[config.mk]
export PLATFORM = ihp-sg13g2
export DESIGN_NAME = operand_fetch
export DESIGN_NICKNAME = d
export VERILOG_FILES = /design/src/rtl/operand_fetch_pkg.sv /design/src/rtl/iram_rd_seq.sv /design/src/rtl/operand_fetch.sv
export SDC_FILE = /design/constraint.sdc
export NUM_CORES = 1
export LEC_CHECK = 0
export BUFFER_PORTS_ARGS = -buffer_cell sg13g2_buf_2
export CORE_AREA = 18 18 182 168
export CTS_BUF_LIST = sg13g2_buf_2 sg13g2_buf_4 sg13g2_buf_8
export CTS_CLUSTER_SIZE = 4
export DETAILED_ROUTE_END_ITERATION = 10
export DIE_AREA = 0 0 200 186
export PLACE_DENSITY = 0.55
export SLEW_MARGIN = 20
export SYNTH_ARGS = -nofsm -noshare
export SYNTH_HDL_FRONTEND = slang
export SYNTH_SLANG_ARGS = --single-unit
export TNS_END_PERCENT = 1
[constraint.sdc]
create_clock -name clk -period 1.6 [get_ports clk]
set_clock_uncertainty 0.2 [all_clocks]
set_input_delay 0.16 -clock clk [delete_from_list [all_inputs] [get_ports clk]]
set_output_delay 0.16 -clock clk [all_outputs]
set_load 0.01 [all_outputs]
[src/rtl/operand_fetch_pkg.sv]
// Shared 8051 datapath definitions for the operand-fetch stage: source codes, PSW bank bits,
// FSM encodings and operand address helpers.
package operand_fetch_pkg;

    localparam logic [2:0] SRC_ACC = 3'd0;
    localparam logic [2:0] SRC_IMM = 3'd1;
    localparam logic [2:0] SRC_DIR = 3'd2;
    localparam logic [2:0] SRC_REG = 3'd3;
    localparam logic [2:0] SRC_IND = 3'd4;

    localparam int unsigned PSW_RS1 = 4;
    localparam int unsigned PSW_RS0 = 3;

    typedef enum logic [3:0] {
        StIdle, StAIss, StACap, StAPiss, StAPcap,
        StBIss, StBCap, StBPiss, StBPcap, StOut
    } opf_state_e;

    typedef enum logic [2:0] {SeqIdle, SeqPIss, SeqPCap, SeqIss, SeqCap} seq_state_e;

    function automatic logic opf_src_illegal(input logic [2:0] src);
        return src > SRC_IND;
    endfunction

    // Undefined codes fall back to ACC when illegal-source trapping is off.
    function automatic logic [2:0] opf_norm_src(input logic [2:0] src);
        return (src > SRC_IND) ? SRC_ACC : src;
    endfunction

    function automatic logic opf_src_ram(input logic [2:0] src);
        return (src == SRC_DIR) || (src == SRC_REG) || (src == SRC_IND);
    endfunction

    function automatic logic [7:0] opf_first_addr(input logic [2:0] src, input logic [7:0] addr,
                                                  input logic [1:0] bank);
        case (src)
            SRC_REG: return {3'b000, bank, addr[2:0]};
            SRC_IND: return {3'b000, bank, 2'b00, addr[0]};
            default: return addr;
        endcase
    endfunction

endpackage

[src/rtl/iram_rd_seq.sv]
// Internal-RAM read sequencer: a single data read, or a pointer read followed by a data read
// at the returned byte. Started by i_start, reports o_done in the data-capture cycle.
module iram_rd_seq
    import operand_fetch_pkg::*;
#(
    parameter int unsigned ADDR_W = 8
) (
    input  logic              clk,
    input  logic              rst_n,
    input  logic              i_start,
    input  logic              i_ind,
    input  logic [7:0]        i_addr,
    input  logic [7:0]        i_rdata,
    output logic              o_ram_rd,
    output logic [ADDR_W-1:0] o_ram_addr,
    output logic              o_done,
    output logic [7:0]        o_data
);

    seq_state_e r_state, w_state_d;
    logic [7:0] r_addr, w_addr_d;

    always_ff @(posedge clk or negedge rst_n) begin
        if (!rst_n) begin
            r_state <= SeqIdle;
            r_addr  <= '0;
        end else begin
            r_state <= w_state_d;
            r_addr  <= w_addr_d;
        end
    end

    always_comb begin
        w_state_d = r_state;
        w_addr_d  = r_addr;
        if (i_start) begin
            w_state_d = i_ind ? SeqPIss : SeqIss;
            w_addr_d  = i_addr;
        end else begin
            case (r_state)
                SeqPIss: w_state_d = SeqPCap;
                SeqPCap: begin
                    w_state_d = SeqIss;
                    w_addr_d  = i_rdata;
                end
                SeqIss:  w_state_d = SeqCap;
                default: w_state_d = SeqIdle;
            endcase
        end
    end

    assign o_ram_rd   = (r_state == SeqPIss) || (r_state == SeqIss);
    assign o_ram_addr = o_ram_rd ? ADDR_W'(r_addr) : '0;
    assign o_done     = (r_state == SeqCap);
    assign o_data     = i_rdata;

endmodule

[src/rtl/operand_fetch.sv]
// 8051 operand-fetch stage: resolves operands A then B from ACC, IMM or internal RAM.
// Define OPF_ILLEGAL_SRC_EN to trap source codes 5-7 (pulse illegal, drop the instruction).
module operand_fetch
    import operand_fetch_pkg::*;
#(
    parameter int unsigned ADDR_W = 8
) (
    input  logic              clk,
    input  logic              rst_n,
    input  logic              dec_valid,
    output logic              dec_ready,
    input  logic [3:0]        dec_op,
    input  logic [2:0]        dec_bit,
    input  logic [2:0]        src_a,
    input  logic [2:0]        src_b,
    input  logic [7:0]        addr_a,
    input  logic [7:0]        addr_b,
    input  logic [7:0]        imm,
    input  logic [7:0]        acc_in,
    input  logic [7:0]        psw_in,
    output logic              ram_rd,
    output logic [ADDR_W-1:0] ram_addr,
    input  logic [7:0]        ram_rdata,
    output logic              op_valid,
    input  logic              op_ready,
    output logic [7:0]        a_data,
    output logic [7:0]        b_data,
    output logic [3:0]        alu_op,
    output logic [2:0]        bit_location,
    output logic [7:0]        psw_out,
    output logic              illegal
);

    opf_state_e r_state, w_state_d;
    logic [2:0] w_src_a, w_src_b, r_src_b;
    logic [7:0] r_addr_b, r_psw, r_a, r_b;
    logic [3:0] r_op;
    logic [2:0] r_bit;
    logic       r_illegal;
    logic       w_illegal_src, w_accept, w_go;
    logic       w_seq_start, w_seq_ind, w_seq_done;
    logic [7:0] w_seq_addr, w_seq_data;

    assign w_src_a  = opf_norm_src(src_a);
    assign w_src_b  = opf_norm_src(src_b);
    assign w_accept = dec_valid && dec_ready;
    assign w_go     = w_accept && !w_illegal_src;

`ifdef OPF_ILLEGAL_SRC_EN
    assign w_illegal_src = opf_src_illegal(src_a) || opf_src_illegal(src_b);
`else
    assign w_illegal_src = 1'b0;
`endif

    always_comb begin
        w_state_d   = r_state;
        w_seq_start = 1'b0;
        w_seq_ind   = 1'b0;
        w_seq_addr  = '0;
        case (r_state)
            StIdle: begin
                if (w_go) begin
                    if (opf_src_ram(w_src_a)) begin
                        w_seq_start = 1'b1;
                        w_seq_ind   = (w_src_a == SRC_IND);
                        w_seq_addr  = opf_first_addr(w_src_a, addr_a, psw_in[PSW_RS1:PSW_RS0]);
                        w_state_d   = w_seq_ind ? StAPiss : StAIss;
                    end else if (opf_src_ram(w_src_b)) begin
                        w_seq_start = 1'b1;
                        w_seq_ind   = (w_src_b == SRC_IND);
                        w_seq_addr  = opf_first_addr(w_src_b, addr_b, psw_in[PSW_RS1:PSW_RS0]);
                        w_state_d   = w_seq_ind ? StBPiss : StBIss;
                    end else begin
                        w_state_d = StOut;
                    end
                end
            end
            StAPiss: w_state_d = StAPcap;
            StAPcap: w_state_d = StAIss;
            StAIss:  w_state_d = StACap;
            StACap: begin
                if (w_seq_done) begin
                    // Chain straight into operand B so its read issues the next cycle.
                    if (opf_src_ram(r_src_b)) begin
                        w_seq_start = 1'b1;
                        w_seq_ind   = (r_src_b == SRC_IND);
                        w_seq_addr  = opf_first_addr(r_src_b, r_addr_b, r_psw[PSW_RS1:PSW_RS0]);
                        w_state_d   = w_seq_ind ? StBPiss : StBIss;
                    end else begin
                        w_state_d = StOut;
                    end
                end
            end
            StBPiss: w_state_d = StBPcap;
            StBPcap: w_state_d = StBIss;
            StBIss:  w_state_d = StBCap;
            StBCap:  if (w_seq_done) w_state_d = StOut;
            StOut:   if (op_ready) w_state_d = StIdle;
            default: w_state_d = StIdle;
        endcase
    end

    always_ff @(posedge clk or negedge rst_n) begin
        if (!rst_n) begin
            r_state   <= StIdle;
            r_src_b   <= SRC_ACC;
            r_addr_b  <= '0;
            r_psw     <= '0;
            r_a       <= '0;
            r_b       <= '0;
            r_op      <= '0;
            r_bit     <= '0;
            r_illegal <= 1'b0;
        end else begin
            r_state   <= w_state_d;
            r_illegal <= w_accept && w_illegal_src;
            if (w_go) begin
                r_op     <= dec_op;
                r_bit    <= dec_bit;
                r_psw    <= psw_in;
                r_src_b  <= w_src_b;
                r_addr_b <= addr_b;
                // RAM-sourced operands are overwritten later in their capture state.
                r_a      <= (w_src_a == SRC_IMM) ? imm : acc_in;
                r_b      <= (w_src_b == SRC_IMM) ? imm : acc_in;
            end
            if (r_state == StACap && w_seq_done) r_a <= w_seq_data;
            if (r_state == StBCap && w_seq_done) r_b <= w_seq_data;
        end
    end

    iram_rd_seq #(
        .ADDR_W (ADDR_W)
    ) u_seq (
        .clk        (clk),
        .rst_n      (rst_n),
        .i_start    (w_seq_start),
        .i_ind      (w_seq_ind),
        .i_addr     (w_seq_addr),
        .i_rdata    (ram_rdata),
        .o_ram_rd   (ram_rd),
        .o_ram_addr (ram_addr),
        .o_done     (w_seq_done),
        .o_data     (w_seq_data)
    );

    assign dec_ready    = (r_state == StIdle);
    assign op_valid     = (r_state == StOut);
    assign a_data       = r_a;
    assign b_data       = r_b;
    assign alu_op       = r_op;
    assign bit_location = r_bit;
    assign psw_out      = r_psw;
    assign illegal      = r_illegal;

endmodule

==> results of run 1 <==
-- logic make-up after synthesis --
kind of cell	share of synthesized area
buffers and inverters	0.0654
XOR/XNOR	0.00246
AO/OA/AOI/OAI	0.173
other	0.00123
multiplexers	0.107
flip-flops	0.472
AND/OR/NAND/NOR	0.178
-- cell usage after synthesis (all sizes together) --
master  instances  area [sq um]
xor2            1          14.5
nand3          10          90.7
a221oi          9           131
nor2           19           138
mux2           35           635
o21ai          35           318
and3            5          63.5
or2             7          63.5
a21o            8           102
nand4           1          10.9
tielo           1          7.26
nand2b         16           145
nand2          15           112
nand3b          7          88.9
and2           13           118
a21oi          12           114
and4            1          14.5
nor4            2          32.7
nor2b          11           107
nor3            6          68.9
buf            19           218
a22oi          33           358
inv            31           169
dfrbpq         57          2790
-- tightest hold or removal path, stage by stage --
cell and delay [ns]:
buf_2 0.07, o21ai_1 0.09, a221oi_1 0.07
-- registers in the layout, indices dropped and copies added (netlist names) --
signal	cells
r_addr_b	8
u_seq.r_addr	8
a_data	8
b_data	8
r_src_b	3
psw_out	8
bit_location	3
u_seq.r_state	3
alu_op	4
r_state	4
-- layout make-up --
class,instances,area [sq um],area share
Clock buffer,17,401,0.0497
Sequential cell,57,2790,0.346
Multi-Input combinational cell,246,2750,0.340
Tie cell,1,7.26,0.000900
Timing Repair Buffer,185,1910,0.237
Clock inverter,7,38.1,0.00473
Inverter,31,169,0.0209
-- worst max-delay path by stage --
stage                     slack [ns]  cells after the start        from              end
final                           0.07                      8    src_b[2]  u_seq.r_addr[5]
after global routing         -0.0005                      5  r_state[3]        b_data[5]
after CTS                       0.03                      6  r_state[1]        a_data[3]
after detailed placement        0.03                      6  r_state[1]        a_data[3]
after global placement          0.09                      6  r_state[3]        b_data[1]
after floorplan                 0.31                      6  r_state[0]       r_src_b[1]
-- routing by layer --
metal | share of wire | vias to the layer above
Metal4 | 0.036 | 0
Metal2 | 0.52 | 1450
Metal1 | - | 1673
Metal3 | 0.44 | 100
Metal5 | 0 | -
-- report_power, final --
group	internal (mW)	total, mW	switching, mW
Clock	0.783	1.22	0.436
Sequential	2.88	3.18	0.301
Combinational	1.04	2.03	0.990
Total	4.70	6.43	1.73
-- timing repair --
item | 4_1_cts | 5_1_grt
resized for setup | 0 | 5
hold endpoints to repair | 43 | 0
hold buffers | 37 | 0
endpoints found under the setup margin | 0 | 17
-- per-stage QoR --
step	power, mW	setup WS (ns)	util
after global routing	6.81	-0.000519	0.334
after global placement	5.14	0.0864	0.290
after floorplan	4.33	0.306	-
after detailed placement	5.19	0.0319	0.290
after CTS	6.49	0.0268	0.333
final	6.43	0.0725	0.334
==> qor.yml, run 1 <==
fin_setup_tns_ns: 0
num_antenna_cells: 0
rsz0062_at_grt: "true"
endpoint_kind: "flip-flop"
postCtsSetupBuffers: 0
first_pass_iters: 4
cp_slowest_cell: "dlygate4sd3_1"
io_buffers: 106
hpwl_um: 13000
grt_max_degree: 17
metal3_usage: 0.0902
final_cell_mix: "buf_2, dfrbpq_1, inv_1"
dp_cells: 483
nFillCells: 1586
routabilityCongestion: 0.509
ant_nets: 0
fmax_mhz: 655
hold_violations: 0
violations: "max-fanout violations"
p_leak_nw: 1060
cts_tree: "built"
cts.sinks: 57
yosys.cell_types.count: 32
grt_util_metal4: 0
syn_inst: 354
core_area_sq_mm: 0.0241
grt_pass1_vias: 3391
routed-wl-metal4_um: 577
worstPathMaxFanout: 6
busiest_layer: "Metal2"
maxCapViolCount: 0
cts_max_level: 4
final_common_cell: "buf_2"
clock_latency_ns: 0.22
first_iter_violations: 191
drc: 0
root_buffer: "buf_8"
design_area_sq_mm: 0.00806
status: "finished, violations left"
fanout_violations: 1
die_x_um: 200
cts_buffers: 17
cts_buffer_depth: 2
die_area_sq_mm: 0.0372
path_class: "input pin to flip-flop"
ys_seq_elements: 57
yosys_warnings: 1
row_count: 39
post-route-min-period_ns: 1.53
whs_path_depth: 3
viasPerCell: 5.92
timing.final.crit_share: 0.955
syn_nets: 419
drv_slew: 0
whs_endpoint: "a_data[3]"
grt_antenna_before_repair: 0
cp.arrival_ns: 1.42
nWellTaps: 0
cp.buffers_inverters: 3
ys_seq_area_frac: 0.472
nets: 604
grt-ovfl-total: 0
crit_family: "buffers and inverters"
hp-class: "input pin to flip-flop"
rrSetupSlack_ns: 0.11
vias: 3223
critical-path-max-stage-delay_ns: 0.36
wl_metal2_um: 8330
die_h_um: 186
worst_pin_slew_ns: 0.230
start_util: 0.245
grt_util_metal2: 0.142
power_density_mw_per_mm2: 797
critPathLaunchType: "input pin"
grt_usage: 0.0566
worstPathRequired_ns: 1.49
syn_area_per_cell_sq_um: 16.7
cp_cell_sequence: "dlygate4sd3_1 -> buf_2 -> nor2b_1 -> a21oi_1 -> a21oi_2 -> nor3_2 -> buf_1 -> a22oi_1"
dpl_cell_area_sq_mm: 0.00700
ir_worst_vdd_mv: 6.03
finalNonFillerCells: 544
areaGrowthSynthToFinish_pct: 36.4
whs_ns: 0.0119
clkSlewWorstSetupHoldPaths_ns: 0.03
drive_gt1_frac: 0.257
rr_startpoint: "r_state[1]"
syn_area_sq_mm: 0.00591
r2r_cells: 6
io_pins: 108
r2r_end: "a_data[3]"
grt_first_pass_wirelength_um: 23400
setup_viol_count_final: 0
min_from: "acc_in[3]"
maxSlewHeadroom: 0.908
wl_per_cell_um: 29.2
metal3WireLength_um: 6980
wl_um: 15900
Power figures use the tool's default switching activity.
==> run 2, diff against run 1 <==
Settings changed: CORE_AREA 18 18 182 168 to 18 18 173 176, CTS_CLUSTER_DIAMETER set to 80, DIE_AREA 0 0 200 186 to 0 0 191 194.
==> run 2 against run 1 <==
Against the previous run:
- the flow still finishes with violations (max-fanout violations)
- combinational power is 3% higher
- fmax fell by 0.46%
- utilization up 1.0 points
- highest routed layer unchanged
- cell count up 2.2%
- via count increased by 2.4%
- setup slack got worse by 0.0071 ns
- routed wire length rose by 3.9%
==> qor.yml, run 2 (same netlist as run 1, synthesis figures left out) <==
wl_um: 16500
die_x_um: 191
grt-ovfl-total: 0
grt_max_degree: 17
io_pins: 108
whs_ns: 0.0181
postCtsSetupBuffers: 0
fanout_violations: 1
maxCapViolCount: 0
setup_viol_count_final: 0
cts_buffers: 17
first_iter_violations: 212
drv_slew: 0
hp-class: "input pin to flip-flop"
highest_layer: "Metal4"
power_mw: 6.48
hold_violations: 0
clock_latency_ns: 0.23
ant_nets: 0
fin_setup_tns_ns: 0
cp.arrival_ns: 1.43
num_antenna_cells: 0
grt_first_pass_wirelength_um: 24800
hpwl_um: 13000
path_class: "input pin to flip-flop"
start_util: 0.247
grt_antenna_before_repair: 0
first_pass_iters: 4
timing.final.crit_share: 0.959
utilization: 0.345
routed-wl-metal4_um: 362
cts.sinks: 57
critPathLaunchType: "input pin"
root_buffer: "buf_8"
post-route-min-period_ns: 1.53
drive_gt1_frac: 0.252
ir_worst_vdd_mv: 6.97
final_cell_mix: "buf_2, dfrbpq_1, dlygate4sd3_1"
core_area_sq_mm: 0.0240
rsz0062_at_grt: "false"
fmax_mhz: 652
status: "finished, violations left"
worstPathMaxFanout: 7
die_h_um: 194
wl_per_cell_um: 29.7
endpoint_kind: "flip-flop"
drc: 0
worst_pin_slew_ns: 0.258
areaGrowthSynthToFinish_pct: 39.6
cts_buffer_depth: 2
die_area_sq_mm: 0.0371
wl_metal2_um: 8970
power_density_mw_per_mm2: 786
cts_max_level: 4
viasPerCell: 5.93
vias: 3299
nets: 616
io_buffers: 106
grt_pass1_vias: 3509
nWellTaps: 0
maxSlewHeadroom: 0.897
violations: "max-fanout violations"
clkSlewWorstSetupHoldPaths_ns: 0.03
grt_usage: 0.0613
row_count: 41
cts_tree: "built"
metal3WireLength_um: 7180
routabilityCongestion: 0.546
p_leak_nw: 1030
worstPathRequired_ns: 1.50
final_common_cell: "buf_2"
-- run 2: cell types whose count changed in the layout (fill, tap and decap cells not counted), sizes merged --
cell	previous run	this run
dlygate4sd3	37	48
buf	165	166
-- run 2: critical path, cell delays in order --
cell	delay, ns
dlygate4sd3_1	0.36
buf_2	0.09
nor2b_1	0.10
a21oi_1	0.22
a21oi_2	0.13
nor3_2	0.14
buf_2	0.16
a22oi_1	0.09
-- run 2: path summary, 6_finish.rpt --
| kind | endpoint | cells after the start | slack [ns] | from |
|---|---|---|---|---|
| worst max-delay path | u_seq.r_addr[7] | 8 | 0.07 | src_b[2] |
| worst min-delay path | a_data[4] | 4 | 0.02 | imm[4] |
| worst max register to register | u_seq.r_addr[7] | 6 | 0.08 | r_state[3] |
| worst min register to register | r_addr_b[0] | 2 | 0.10 | r_addr_b[0] |
| max in group asynchronous | psw_out[3] | 4 | 0.44 | rst_n |
| min in group asynchronous | a_data[0] | 2 | 0.33 | rst_n |
-- run 2: area by class of cell --
cell class | instances | area, sq um
clock buffer | 17 | 401
inverter | 31 | 169
multi-input combinational | 246 | 2730
timing repair buffer | 197 | 2120
tie | 1 | 7.26
clock inverter | 7 | 38.1
fill | 1584 | 15700
sequential | 57 | 2790
-- run 2: routing by layer --
layer | up-vias | GRT usage
Metal5 | - | 0
Metal1 | 1700 | -
Metal2 | 1543 | 0.158
Metal3 | 56 | 0.0950
Metal4 | 0 | 0
-- run 2: stage by stage --
| stage | setup slack [ns] | instances | instance area [sq um] |
|---|---|---|---|
| after floorplan | 0.306 | 354 | 5910 |
| after global placement | 0.169 | 484 | 7030 |
| after detailed placement | 0.0684 | 484 | 7030 |
| after CTS | 0.0729 | 556 | 8250 |
| after global routing | 0.00892 | 556 | 8250 |
| final | 0.0654 | 556 | 8250 |
-- run 2: power by group --
part | internal, mW | switching [mW]
registers | 2.88 | 0.269
clock network | 0.784 | 0.459
logic | 1.06 | 1.03
total | 4.72 | 1.76
-- run 2: what timing repair did --
action                                  4_1_cts  5_1_grt
hold endpoints to repair                     46        0
endpoints found under the setup margin        0        4
hold buffers                                 48        0
gates resized for setup                       0        2
==> run 3, diff against run 2 <==
Clock period 1.6 ns to 1.8 ns, I/O delays scaled along.
==> run 3 against run 2 <==
Against the previous run:
- largest power group unchanged
- non-clock buffer count fell by 12
- critical path depth did not move
- routed wire length fell by 2.0%
- the flow still finishes with violations (max-fanout violations)
- highest routed layer unchanged
- utilization is 0.84 points lower
- sequential share of layout area up 0.85 points
==> qor.yml, run 3 (same netlist as run 1, synthesis figures left out) <==
grt_antenna_before_repair: 0
cts.sinks: 57
fin_setup_tns_ns: 0
drive_gt1_frac: 0.244
critPathLaunchType: "input pin"
cts_max_level: 4
cts_tree: "built"
num_antenna_cells: 0
ir_worst_vdd_mv: 7.27
post_cts_resized: 0
worstPathMaxFanout: 7
multi_input_area_sq_mm: 0.00273
hp-class: "input pin to flip-flop"
clock_latency_ns: 0.22
utilization: 0.336
core_area_sq_mm: 0.0240
worstPathRequired_ns: 1.70
path_class: "input pin to flip-flop"
setup_viol_count_final: 0
die_area_sq_mm: 0.0371
nets: 604
start_util: 0.247
die_x_um: 191
cts_buffers: 17
ant_nets: 0
first_pass_iters: 4
viasPerCell: 5.90
wl_per_cell_um: 29.7
hpwl_um: 12900
r2r_cells: 5
regArea_sq_mm: 0.00279
whs_path_depth: 3
hold_buffers: 36
maxSlewHeadroom: 0.894
io_buffers: 106
hold_violations: 0
fmax_mhz: 616
grt-ovfl-total: 0
maxCapViolCount: 0
nFillCells: 1599
endpoint_kind: "flip-flop"
final_cell_mix: "buf_2, dfrbpq_1, dlygate4sd3_1"
first_iter_violations: 131
rsz0062_at_grt: "false"
grt_usage: 0.0595
wl_um: 16200
power_density_mw_per_mm2: 708
grt_first_pass_wirelength_um: 24400
postCtsSetupBuffers: 0
timing.final.crit_share: 0.902
final_common_cell: "buf_2"
cp.arrival_ns: 1.52
drc: 0
fanout_violations: 1
grt_max_degree: 17
vias: 3212
routabilityCongestion: 0.554
nWellTaps: 0
grt_pass1_vias: 3479
io_pins: 108
root_buffer: "buf_8"
post-route-min-period_ns: 1.62
drv_slew: 0
cts_buffer_depth: 2
violations: "max-fanout violations"
worst_pin_slew_ns: 0.265
row_count: 41
clkSlewWorstSetupHoldPaths_ns: 0.03
status: "finished, violations left"
p_leak_nw: 1040
areaGrowthSynthToFinish_pct: 36.2
die_h_um: 194
-- run 3: cell count changes in the layout (fill, tap and decap cells not counted) --
cell / change
buf_2: -5
buf_1: +3
buf_8: -2
dlygate4sd3_1: -8
-- run 3: layout make-up --
type / instances / area share
clock buffers: 17 / 0.0498
multi-input cells: 246 / 0.339
flip-flops and latches: 57 / 0.347
inverters: 31 / 0.0210
repair buffers: 185 / 0.238
clock inverters: 7 / 0.00473
tie cells: 1 / 0.000901
-- run 3: path summary, 6_finish.rpt --
check / start / slack (ns) / endpoint
worst max-delay path: src_b[2] / 0.18 / u_seq.r_addr[1]
worst min-delay path: acc_in[1] / 0.02 / a_data[1]
worst max register to register: r_state[3] / 0.23 / a_data[5]
worst min register to register: b_data[7] / 0.10 / b_data[7]
max in group asynchronous: rst_n / 0.57 / r_src_b[1]
min in group asynchronous: rst_n / 0.34 / b_data[6]
-- run 3: metrics by stage --
| stage | power, mW | setup WS, ns | hold slack, ns | instance area (sq um) | std cells |
|---|---|---|---|---|---|
| 6_report | 5.70 | 0.176 | 0.0175 | 8050 | 544 |
| 3_3_place_gp | 4.56 | 0.210 | 0.0903 | 6960 | 480 |
| 5_1_grt | 6.05 | 0.0989 | 0.00355 | 8050 | 544 |
| 4_1_cts | 5.76 | 0.187 | 0.00308 | 7990 | 540 |
| 2_1_floorplan | 3.85 | 0.506 | 0.0636 | 5910 | 354 |
| 3_5_place_dp | 4.59 | 0.194 | 0.0907 | 6960 | 480 |
-- run 3: metal layers --
layer / vias up / track usage / part of all wire / routed length, um
Metal3: 60 / 0.0955 / 0.45 / 7240
Metal2: 1474 / 0.148 / 0.53 / 8630
Metal4: 0 / 0.000491 / 0.019 / 309
Metal1: 1678 / - / - / -
Metal5: - / 0 / 0 / 0
-- run 3: critical path, stage by stage --
cell	delay [ns]
dlygate4sd3_1	0.36
buf_2	0.08
nor2b_1	0.10
a21oi_1	0.23
a21oi_2	0.13
nor3_2	0.14
buf_1	0.20
a22oi_1	0.11
-- run 3: report_power, final --
group	internal, mW	switching [mW]
Combinational	0.896	0.883
Sequential	2.56	0.267
Clock	0.696	0.395
Total	4.15	1.54
